**src/rtl/scratch_pad_stream_reader.sv**
```systemverilog
// Read-side client for one scratch_pad port: issues sequential reads under a credit
// limit and streams the in-order returns through a local FIFO to the consumer.
module scratch_pad_stream_reader #(
  parameter int WIDTH       = 64,
  parameter int ADDR_WIDTH  = 12,
  parameter int COUNT_WIDTH = 16,
  parameter int FIFO_DEPTH  = 16
) (
  input  logic                   clk,
  input  logic                   rst,
  input  logic                   start,
  input  logic [ADDR_WIDTH-1:0]  base_addr,
  input  logic [COUNT_WIDTH-1:0] count,
  output logic                   busy,
  output logic                   done,
  output logic                   sp_rd_en,
  output logic [ADDR_WIDTH-1:0]  sp_addr,
  input  logic                   sp_full,
  input  logic [WIDTH-1:0]       sp_q,
  input  logic                   sp_valid,
  output logic                   sp_stall,
  output logic [WIDTH-1:0]       out_data,
  output logic                   out_valid,
  input  logic                   out_stall
);

  localparam int PW = $clog2(FIFO_DEPTH);
  localparam int CW = PW + 1;

  typedef enum logic [1:0] {IDLE, ISSUE, DRAIN, DONE} state_t;

  state_t                 state, state_nxt;
  logic [ADDR_WIDTH-1:0]  addr_reg;
  logic [COUNT_WIDTH-1:0] remaining;
  logic [CW-1:0]          outstanding;
  logic [CW-1:0]          fifo_count;
  logic [PW-1:0]          rd_ptr, wr_ptr;
  logic [WIDTH-1:0]       mem [FIFO_DEPTH];
  logic [CW:0]            credit_used;
  logic                   issue, push, pop, fifo_full, fifo_empty;

  // Every issued read owns a FIFO slot until it is popped, so a return never overflows.
  assign credit_used = {1'b0, outstanding} + {1'b0, fifo_count};
  assign fifo_full   = (fifo_count == CW'(FIFO_DEPTH));
  assign fifo_empty  = (fifo_count == '0);
  assign issue       = (state == ISSUE) && (remaining != '0) && !sp_full &&
                       (credit_used < (CW+1)'(FIFO_DEPTH));
  assign pop         = !fifo_empty && !out_stall;
  // Returns with nothing outstanding are stale reads from before a reset.
  assign push        = sp_valid && (outstanding != '0) && (!fifo_full || pop);

  assign busy      = (state != IDLE);
  assign done      = (state == DONE);
  assign sp_rd_en  = issue;
  assign sp_addr   = addr_reg;
  assign sp_stall  = fifo_full && (outstanding != '0);
  assign out_valid = !fifo_empty;
  assign out_data  = mem[rd_ptr];

  always_comb begin
    state_nxt = state;
    case (state)
      IDLE:    if (start) state_nxt = (count != '0) ? ISSUE : DONE;
      ISSUE:   if (issue && (remaining == COUNT_WIDTH'(1))) state_nxt = DRAIN;
      DRAIN:   if ((outstanding == '0) && fifo_empty) state_nxt = DONE;
      DONE:    state_nxt = IDLE;
      default: state_nxt = IDLE;
    endcase
  end

  always_ff @(posedge clk) begin
    if (rst) begin
      state       <= IDLE;
      addr_reg    <= '0;
      remaining   <= '0;
      outstanding <= '0;
      fifo_count  <= '0;
      rd_ptr      <= '0;
      wr_ptr      <= '0;
    end else begin
      state <= state_nxt;
      if ((state == IDLE) && start && (count != '0)) begin
        addr_reg  <= base_addr;
        remaining <= count;
      end else if (issue) begin
        addr_reg  <= addr_reg + ADDR_WIDTH'(1);
        remaining <= remaining - COUNT_WIDTH'(1);
      end
      case ({issue, push})
        2'b10:   outstanding <= outstanding + CW'(1);
        2'b01:   outstanding <= outstanding - CW'(1);
        default: outstanding <= outstanding;
      endcase
      case ({push, pop})
        2'b10:   fifo_count <= fifo_count + CW'(1);
        2'b01:   fifo_count <= fifo_count - CW'(1);
        default: fifo_count <= fifo_count;
      endcase
      if (push) wr_ptr <= wr_ptr + PW'(1);
      if (pop)  rd_ptr <= rd_ptr + PW'(1);
    end
  end

  always_ff @(posedge clk) begin
    if (push) mem[wr_ptr] <= sp_q;
  end

endmodule

```
**config.mk**
```make
export PLATFORM = ihp-sg13g2
export DESIGN_NAME = scratch_pad_stream_reader
export DESIGN_NICKNAME = d
export VERILOG_FILES = /design/src/rtl/scratch_pad_stream_reader.sv
export SDC_FILE = /design/constraint.sdc
export NUM_CORES = 1
export LEC_CHECK = 0
export BUFFER_PORTS_ARGS = -buffer_cell sg13g2_buf_2
export CORE_MARGIN = 20
export CORE_UTILIZATION = 30
export CTS_BUF_LIST = sg13g2_buf_8
export DETAILED_ROUTE_END_ITERATION = 10
export PLACE_DENSITY = 0.52
export SLEW_MARGIN = 0
export SYNTH_ARGS = -nofsm -noshare
export SYNTH_HDL_FRONTEND = slang
export SYNTH_SLANG_ARGS = --single-unit
```
**constraint.sdc**
```tcl
create_clock -name clk -period 1.6 [get_ports clk]
set_input_delay 0.08 -clock clk [delete_from_list [all_inputs] [get_ports clk]]
set_output_delay 0.08 -clock clk [all_outputs]
set_load 0.03 [all_outputs]
```
==> results.sh, run 1 <==
export IMPL_cp_common_cell="buf_16"
export IMPL_holdWs_ns=0.115
export IMPL_dr_pass1_iters=4
export IMPL_clkSinkCount=1076
export IMPL_drc=0
export IMPL_cp_arrival_ns=1.68
export IMPL_grt_max_degree=17
export IMPL_cpMaxStageDelayCell="mux4_1"
export IMPL_ys_ff_latch=1076
export IMPL_dieArea_mm2=0.351
export IMPL_clock_power_share_pct=21.7
export IMPL_yosysMostFrequentCell="dfrbpq_1"
export IMPL_wl_metal4_um=820
export IMPL_timing_final_ws_setup_ns=-0.158
export IMPL_ys_seq_area_share_pct=57.6
export IMPL_viasPerCell=5.71
export IMPL_first_iter_violations=899
export IMPL_max_freq_mhz=569
export IMPL_ys_top_cells_by_count="dfrbpq_1 (1076), mux2_1 (1028), mux4_1 (320), buf_1 (219), buf_8 (86)"
export IMPL_yosysWarnings=1
export IMPL_relSlewSlack_pct=86.0
export IMPL_grt_usage_pct=6.48
export IMPL_hold_violations=0
export IMPL_p_comb_share_pct=22.3
export IMPL_antenna_found_initial=1
export IMPL_fanout_violations=1
export IMPL_slew_violations=0
export IMPL_crit_type="reg2out"
export IMPL_synth_area_leader_cell="dfrbpq_1"
export IMPL_tightest_slew_ns=0.352
export IMPL_fin_nets=5033
export IMPL_drt_total_wl_um=179000
export IMPL_p_leak_uw=12.6
export IMPL_clk_pin_slew_worst_paths_ns=0.03
export IMPL_pwr_share_seq_pct=56.0
export IMPL_violations="fanout limit, setup timing"
export IMPL_crit_chain="buf_2 -> buf_16 -> buf_16 -> buf_16 -> mux4_1 -> mux4_1 -> buf_8"
export IMPL_hpwl_um=131000
export IMPL_cts_buffers=185
export IMPL_synth_top_area_share_pct=57.6
export IMPL_start_kind="register"
export IMPL_fin_crit_ns=1.76
export IMPL_vias=28200
export IMPL_netlist_instances=3100
export IMPL_switching_share_pct=20.2
export IMPL_status="finished with violations"
export IMPL_htree_levels=5
export IMPL_synth_top_flop_cell="dfrbpq_1"
export IMPL_p_switching_uw=15100
export IMPL_fin_total_pwr_uw=74600
export IMPL_clockBufferDepth=4
export IMPL_fin_skew_ns=0.0180
export IMPL_initial_core_util_pct=30.3
export IMPL_clock_latency_ns=0.48
export IMPL_p_per_area_mw_per_mm2=640
export IMPL_syn_avg_cell_area_um2=29.5
export IMPL_ant_nets=0
export IMPL_antenna_cells=0
export IMPL_overflow=0
export IMPL_num_rows=145
export IMPL_synthTopCellsByArea="dfrbpq_1 (58%), mux2_1 (20%), mux4_1 (13%)"
export IMPL_hold_path_class="in2reg"
export IMPL_p_int_uw=59600
export IMPL_die_width_um=592
export IMPL_core_area_mm2=0.303
export IMPL_taps=0
export IMPL_cts_tree="built"
export IMPL_syn_cell_area_mm2=0.0915
export IMPL_cts_root_buf="buf_8"
export IMPL_io_pins=179
export IMPL_gp_congestion=0.470
export IMPL_port_buffers=178
export IMPL_wire_per_inst_um=36.1
export IMPL_critPathMaxStageDelay_ns=0.29
export IMPL_die_y_um=592
export IMPL_crit_buf_inv=5
export IMPL_grt_pass1_vias=32000
export IMPL_yosysUniqueCellTypes=37
export IMPL_grt_pass1_wl_um=261000
export IMPL_finalCritPeriodShare_pct=110
export IMPL_required_ns=1.52
export IMPL_drv_cap=0
export IMPL_end_kind="primary output"
export IMPL_layout_drive_gt1_share_pct=16.1
export IMPL_wl_metal3_um=83100
export IMPL_metal2_length_um=94900
export IMPL_setup_viol=64
export IMPL_ir_drop_v=0.0144
export IMPL_cp_max_fo=8
export IMPL_area_delta_synth_final_pct=27.4
export IMPL_rsz0062_at_grt="yes"
export IMPL_crit_family="multiplexers"
## through the flow
stage | worst slack, ns | setup TNS, ns | area, µm² | instances | utilization (%)
2_1_floorplan | 0.0939 | 0 | 99300 | 4175 | -
3_3_place_gp | -0.211 | -72.51 | 104000 | 4497 | 34.2
3_5_place_dp | -0.180 | -61.24 | 104000 | 4497 | 34.2
4_1_cts | -0.297 | -15.51 | 113000 | 4854 | 37.3
5_1_grt | -0.345 | -39.62 | 117000 | 4948 | 38.6
6_report | -0.158 | -6.03 | 117000 | 4948 | 38.6
## layout by cell type, fill, tap and decap left out, types with 6 or more instances in the layout
cell type and instances:
dlygate4sd3_1 100, nand3_1 30, nand2_2 15, xor2_1 12, xnor2_1 11, buf_4 55, o21ai_1 31, nor3_2 6
tiehi 1076, a22oi_1 13, buf_16 164, mux4_1 320, buf_1 288, dfrbpq_1 1068, and2_1 13, buf_2 162
nor4_1 7, buf_8 376, nand2_1 11, inv_1 18, nand4_1 9, a21oi_1 34, nor3_1 10, nor2_1 37
a221oi_1 6, and3_1 6, dfrbpq_2 8, mux2_1 1028
## state kept, by name, indices dropped and copies added, names as in the netlist, named ones only
name	count
wr_ptr	4
sp_addr	12
mem	1024
state	2
outstanding	5
fifo_count	5
remaining	16
rd_ptr	4
## final timing paths
kind | startpoint | end | slack [ns] | cells after the start
worst max-delay path | register | out_data[56] | -0.16 | 7
worst min-delay path | sp_valid | wr_ptr[0]$_SDFFE_PP0P_ | 0.12 | 7
worst max register to register | outstanding[2]$_SDFFE_PP0P_ | mem[2][34]$_DFFE_PP_ | 0.02 | 11
worst min register to register | mem[1][13]$_DFFE_PP_ | mem[1][13]$_DFFE_PP_ | 0.32 | 1
## per-layer routing
metal | GRT usage [%] | part of all wire [%]
Metal2 | 15.1 | 53
Metal3 | 11.2 | 46
Metal4 | 0 | 0.46
Metal5 | 0 | 0
## worst register-to-register path, stage by stage, from the launching register on
cell	delay [ns]
dfrbpq_2	0.19
or4_2	0.26
o21ai_1	0.12
a21o_2	0.19
nor3_2	0.09
buf_1	0.08
nand2_2	0.04
buf_8	0.09
buf_16	0.09
buf_16	0.08
buf_16	0.08
mux2_1	0.15
## power by group through the flow
stage	Sequential [µW]	Clock, µW	Combinational, µW
6_report	41800	16200	16700
3_5_place_dp	42200	0	14600
4_1_cts	41800	16500	16500
3_3_place_gp	42200	0	14600
2_1_floorplan	41800	0	9980
5_1_grt	42000	17500	18000
## kinds of logic after synthesis
kind of cell,Yosys count,share of synthesized area [%]
muxes,1348,33.7
DFF,1076,57.6
buffers and inverters,394,5.62
and+or+nand+nor,171,1.80
AOI/OAI and AO/OA,87,0.935
xor gates and xnor gates,23,0.365
other,1,0.00793
## cell type report
cell class,instances,area [µm²]
Clock buffer,194,4580
Multi-Input combinational cell,1629,33700
Fill cell,17700,186000
Timing Repair Buffer,951,17700
Tie cell,1076,7810
Clock inverter,6,38.1
Sequential cell,1076,52700
Inverter,16,92.5
## repair_timing
item | CTS | global route
gates cloned | 0 | 0
pin swaps | 13 | 16
setup buffers | 60 | 98
setup endpoints to repair | 1012 | 837
resized for setup | 264 | 227
hold buffers | 100 | 0
hold endpoints to repair | 750 | 0
Note: power is estimated with default switching activity, not from simulation.
==> run 2, diff against run 1 <==
- CELL_PAD_IN_SITES_DETAIL_PLACEMENT: default -> 1
- CELL_PAD_IN_SITES_GLOBAL_PLACEMENT: default -> 2
- CTS_CLUSTER_DIAMETER: default -> 60
- PLACE_DENSITY: 0.52 -> 0.62
==> run 2 against run 1 <==
  * The run still ends with fanout limit, setup timing unresolved
  * Utilization up 0.075 points
  * Via count up 1.4%
  * Highest routed layer is now Metal5
  * Die area unchanged
  * Sequential power about the same
  * Clock skew up 0.0047 ns
  * Sequential share of layout area down 0.088 points
  * Clock-buffer cell count up 46
  * Fmax down 2.9%
==> results.sh, run 2 (synthesis gave the netlist of run 1 again) <==
export IMPL_timing_rr_start="outstanding[2]$_SDFFE_PP0P_"
export IMPL_dieArea_mm2=0.351
export IMPL_cts_tree="built"
export IMPL_htree_levels=5
export IMPL_hold_violations=0
export IMPL_gp_congestion=0.469
export IMPL_core_area_mm2=0.303
export IMPL_layout_drive_gt1_share_pct=17.4
export IMPL_holdWs_ns=0.134
export IMPL_final_cell_mix="tiehi (1076), dfrbpq_1 (1068), mux2_1 (1028)"
export IMPL_drt_total_wl_um=186000
export IMPL_clk_pin_slew_worst_paths_ns=0.03
export IMPL_die_width_um=592
export IMPL_relSlewSlack_pct=86.6
export IMPL_grt_pass1_vias=33200
export IMPL_dr_pass1_iters=4
export IMPL_clock_latency_ns=0.51
export IMPL_setup_viol=64
export IMPL_clockBufferDepth=4
export IMPL_drv_cap=0
export IMPL_io_pins=179
export IMPL_end_kind="primary output"
export IMPL_fin_crit_ns=1.81
export IMPL_fin_area_mm2=0.117
export IMPL_crit_chain="buf_16 -> buf_2 -> buf_16 -> mux4_1 -> mux4_1 -> buf_8"
export IMPL_first_iter_violations=859
export IMPL_p_per_area_mw_per_mm2=668
export IMPL_final_common_cell="tiehi"
export IMPL_r2r_setup_slack_ns=0.05
export IMPL_p_leak_uw=12.2
export IMPL_overflow=0
export IMPL_required_ns=1.52
export IMPL_worstHoldEndpoint="mem[2][17]$_DFFE_PP_"
export IMPL_p_switching_uw=16100
export IMPL_slew_violations=0
export IMPL_drc=0
export IMPL_viasPerCell=5.66
export IMPL_ant_nets=0
export IMPL_placed_area_mm2=0.104
export IMPL_worstHoldPathCells=3
export IMPL_cts_buffers=216
export IMPL_pwr_share_seq_pct=53.6
export IMPL_num_rows=145
export IMPL_vias=28600
export IMPL_cpMaxStageDelayCell="mux4_1"
export IMPL_fin_nets=5049
export IMPL_port_buffers=178
export IMPL_rr_worst_depth=10
export IMPL_holdCritStartpoint="sp_q[17]"
export IMPL_clock_power_share_pct=25.0
export IMPL_cts_root_buf="buf_8"
export IMPL_hold_path_class="in2reg"
export IMPL_rr_endpoint="mem[11][30]$_DFFE_PP_"
export IMPL_area_delta_synth_final_pct=27.7
export IMPL_grt_max_degree=17
export IMPL_grt_usage_pct=6.78
export IMPL_fanout_violations=1
export IMPL_die_y_um=592
export IMPL_taps=0
export IMPL_status="finished with violations"
export IMPL_antenna_cells=0
export IMPL_start_kind="register"
export IMPL_switching_share_pct=20.7
export IMPL_cp_arrival_ns=1.73
export IMPL_hpwl_um=137000
export IMPL_clkSinkCount=1076
export IMPL_max_freq_mhz=552
export IMPL_violations="fanout limit, setup timing"
export IMPL_ir_drop_v=0.00734
export IMPL_critPathMaxStageDelay_ns=0.31
export IMPL_post_route_util_pct=38.6
export IMPL_p_int_uw=61900
export IMPL_wire_per_inst_um=36.8
export IMPL_cp_max_fo=8
export IMPL_grt_pass1_wl_um=273000
export IMPL_timing_final_ws_setup_ns=-0.210
export IMPL_rsz0062_at_grt="yes"
export IMPL_fin_skew_ns=0.0227
export IMPL_p_comb_share_pct=21.4
export IMPL_regMostFlops="mem"
export IMPL_largest_reg_flops=1024
export IMPL_tightest_slew_ns=0.337
export IMPL_antenna_found_initial=0
export IMPL_crit_type="reg2out"
export IMPL_initial_core_util_pct=30.3
export IMPL_finalCritPeriodShare_pct=113
run 2: worst max-delay path by stage:
| stage | startpoint | end | slack [ns] | cells past startpoint |
|---|---|---|---|---|
| after global placement | outstanding[0]$_SDFFE_PP0P_ | mem[13][63]$_DFFE_PP_ | -0.12 | 9 |
| after CTS | register | out_data[27] | -0.36 | 7 |
| after global routing | register | out_data[46] | -0.42 | 6 |
| after floorplan | outstanding[0]$_SDFFE_PP0P_ | mem[9][13]$_DFFE_PP_ | 0.09 | 12 |
| final | register | out_data[0] | -0.21 | 6 |
| after detailed placement | outstanding[1]$_SDFFE_PP0P_ | mem[13][63]$_DFFE_PP_ | -0.13 | 9 |
run 2: worst max-delay path, delay by kind of cell (launching register included):
family                 cells  cell delay (ns)
buffers and inverters      4             0.43
flip-flops                 1             0.24
multiplexers               2             0.57
run 2: per-layer routing:
metal	global-route usage, %	vias to the layer above	wire [µm]
Metal2	15.7	13100	98600
Metal5	0	-	46
Metal3	11.7	90	86700
Metal1	-	15500	-
Metal4	0	4	675
run 2: final cells by class:
cell class / count / area (µm²)
clock inverter: 84 / 608
fill: 18900 / 186000
sequential: 1076 / 52700
multi-input combinational: 1629 / 33700
timing repair buffer: 936 / 16300
clock buffer: 240 / 5660
tie: 1076 / 7810
inverter: 16 / 102
run 2: power by group through the flow:
stage / sequential, µW / combinational (µW) / clock (µW)
final: 41900 / 16700 / 19500
after global routing: 42100 / 18000 / 21000
after CTS: 41900 / 16700 / 19800
after detailed placement: 42300 / 14600 / 0
after global placement: 42200 / 14600 / 0
after floorplan: 41800 / 9980 / 0
run 2: repair_timing:
action	CTS	global route
hold buffers	99	0
setup buffers	57	59
hold endpoints to repair	827	0
pin swaps	13	20
resized for setup	266	128
endpoints found under the setup margin	691	514
run 2: through the flow:
step,TNS (ns),setup WS [ns],std cells,total power (µW)
after global routing,-31.00,-0.425,5057,81100
after detailed placement,-19.16,-0.129,4527,56900
after global placement,-12.71,-0.119,4527,56800
after CTS,-19.50,-0.358,5006,78400
final,-9.12,-0.210,5057,78000
after floorplan,0,0.0939,4175,51700
==> run 3, diff against run 2 <==
- CTS_CLUSTER_DIAMETER: 60 -> 100
- PLACE_DENSITY: 0.62 -> 0.63
- clock period: 1.6 -> 2.1 ns (I/O delays scaled with it)
==> run 3 against run 2 <==
  * Flip-flop and latch count unchanged
  * The run ends with fanout limit unresolved
  * First-iteration DRC count decreased by 5.9%
  * Clock power shrank 35%
  * Critical path depth increased by 3
  * Die area unchanged
  * Via count decreased by 3.1%
  * Setup slack better by 0.31 ns
  * Sequential power decreased by 24%
==> results.sh, run 3 (synthesis gave the netlist of run 1 again) <==
export IMPL_status="finished with violations"
export IMPL_violations="fanout limit"
export IMPL_final_common_cell="tiehi"
export IMPL_endpoint="remaining[3]$_SDFFE_PP0P_"
export IMPL_finalNonFillerCells=4760
export IMPL_layout_drive_gt1_share_pct=13.5
export IMPL_start_kind="register"
export IMPL_clk_pin_slew_worst_paths_ns=0.04
export IMPL_timing_final_ws_setup_ns=0.104
export IMPL_grt_max_degree=17
export IMPL_port_buffers=178
export IMPL_fin_crit_ns=2.00
export IMPL_maxUsedRoutingLayer="Metal4"
export IMPL_initial_core_util_pct=30.3
export IMPL_clkSinkCount=1076
export IMPL_num_rows=145
export IMPL_ant_nets=0
export IMPL_p_leak_uw=12.5
export IMPL_rsz0062_at_grt="yes"
export IMPL_max_freq_mhz=501
export IMPL_grt_usage_pct=6.69
export IMPL_crit_type="reg2reg"
export IMPL_holdWs_ns=0.0838
export IMPL_cts_tree="built"
export IMPL_metal2_length_um=97300
export IMPL_finalCritPeriodShare_pct=95.1
export IMPL_clockBufferDepth=4
export IMPL_htree_levels=5
export IMPL_fill_cells=19400
export IMPL_first_iter_violations=808
export IMPL_io_pins=179
export IMPL_antenna_found_initial=2
export IMPL_viasPerCell=5.83
export IMPL_overflow=0
export IMPL_grt_pass1_vias=32300
export IMPL_required_ns=2.47
export IMPL_wl_metal4_um=541
export IMPL_crit_start="outstanding[2]$_SDFFE_PP0P_"
export IMPL_tightest_slew_ns=0.606
export IMPL_drc=0
export IMPL_hold_path_class="in2reg"
export IMPL_end_kind="register"
export IMPL_core_area_mm2=0.303
export IMPL_drv_cap=0
export IMPL_clock_latency_ns=0.49
export IMPL_relSlewSlack_pct=75.8
export IMPL_rr_endpoint="remaining[3]$_SDFFE_PP0P_"
export IMPL_fanout_violations=1
export IMPL_largest_reg_flops=1024
export IMPL_cts_root_buf="buf_8"
export IMPL_cp_arrival_ns=2.36
export IMPL_slew_violations=0
export IMPL_taps=0
export IMPL_cts_buffers=186
export IMPL_r2r_setup_slack_ns=0.10
export IMPL_die_width_um=592
export IMPL_post_place_ws_ns=0.141
export IMPL_timing_rr_start="outstanding[2]$_SDFFE_PP0P_"
export IMPL_dieArea_mm2=0.351
export IMPL_wl_metal3_um=85900
export IMPL_wire_per_inst_um=38.6
export IMPL_antenna_cells=0
export IMPL_grt_pass1_wl_um=269000
export IMPL_setup_viol=0
export IMPL_vias=27700
export IMPL_die_y_um=592
export IMPL_fin_skew_ns=0.0183
export IMPL_drt_total_wl_um=184000
export IMPL_fin_nets=4843
export IMPL_area_delta_synth_final_pct=17.5
export IMPL_dr_pass1_iters=5
export IMPL_final_cell_mix="tiehi (1076), dfrbpq_1 (1074), mux2_1 (1028)"
export IMPL_dp_cells=4452
export IMPL_hpwl_um=135000
export IMPL_hold_violations=0
export IMPL_rr_worst_depth=9
export IMPL_holdCritStartpoint="sp_full"
export IMPL_cp_max_fo=8
export IMPL_regMostFlops="mem"
export IMPL_p_per_area_mw_per_mm2=511
export IMPL_ir_drop_v=0.00713
export IMPL_gp_congestion=0.470
==> run 3: changes by cell type in the layout (fill, tap and decap cells not counted), moves of 4 or more <==
cell	delta
inv_2	-27
buf_8	-193
dfrbpq_2	-6
dfrbpq_1	+6
inv_4	-14
dlygate4sd3_1	+4
buf_16	-112
inv_1	-36
buf_2	+123
buf_1	-42
==> run 3: critical path, cell delays in order (launching register included) <==
cell and delay (ns):
dfrbpq_1 0.18, buf_1 0.14, o21ai_1 0.12, a221oi_1 0.15, nor3_2 0.18, buf_1 0.17, buf_1 0.21, nand3_1 0.17
a221oi_1 0.17, dlygate4sd3_1 0.40
==> run 3: power breakdown <==
| part | total, µW | internal (µW) | switching (µW) |
|---|---|---|---|
| clock | 12600 | 6970 | 5580 |
| combinational | 10500 | 5680 | 4870 |
| sequential | 31900 | 31000 | 837 |
| total | 55000 | 43700 | 11300 |
==> run 3: final cells by class <==
cell class                      instances  area [µm²]  share of cell area, %
Clock buffer                          198        4670                   4.34
Clock inverter                          5        36.3                 0.0337
Inverter                               16        92.5                 0.0860
Multi-Input combinational cell       1629       33700                   31.3
Sequential cell                      1076       52700                   49.0
Tie cell                             1076        7810                   7.26
Timing Repair Buffer                  760        8540                   7.94
==> run 3: worst min path at each step <==
stage                                       end  slack, ns  cells past startpoint
floorplan            remaining[15]$_SDFFE_PP0P_       0.22                      2
global placement           mem[0][14]$_DFFE_PP_       0.31                      2
detailed placement         mem[0][14]$_DFFE_PP_       0.31                      2
CTS                  fifo_count[4]$_SDFFE_PP0P_     0.0005                      6
global route        outstanding[0]$_SDFFE_PP0P_       0.01                      6
finish              outstanding[0]$_SDFFE_PP0P_       0.08                      6
==> run 3: metal layers <==
layer	vias up	global-route usage (%)
Metal1	14900	-
Metal2	12800	15.5
Metal3	50	11.6
Metal4	0	0.0280
Metal5	-	0
==> run 3: what timing repair did <==
action / 4_1_cts / 5_1_grt
setup buffers: 0 / 2
hold buffers: 103 / 0
hold endpoints to repair: 746 / 0
endpoints found under the setup margin: 47 / 56
pin swaps: 1 / 1
gates resized for setup: 50 / 47
==> run 3: stage by stage <==
| step | instance area [µm²] | TNS (ns) | util (%) | power (µW) |
|---|---|---|---|---|
| after global routing | 108000 | -0.0228 | 35.5 | 57200 |
| after detailed placement | 101000 | 0 | 33.3 | 42600 |
| after CTS | 107000 | -0.00539 | 35.4 | 55400 |
| after global placement | 101000 | 0 | 33.3 | 42600 |
| after floorplan | 99300 | 0 | - | 39400 |
| final | 108000 | 0 | 35.5 | 55000 |
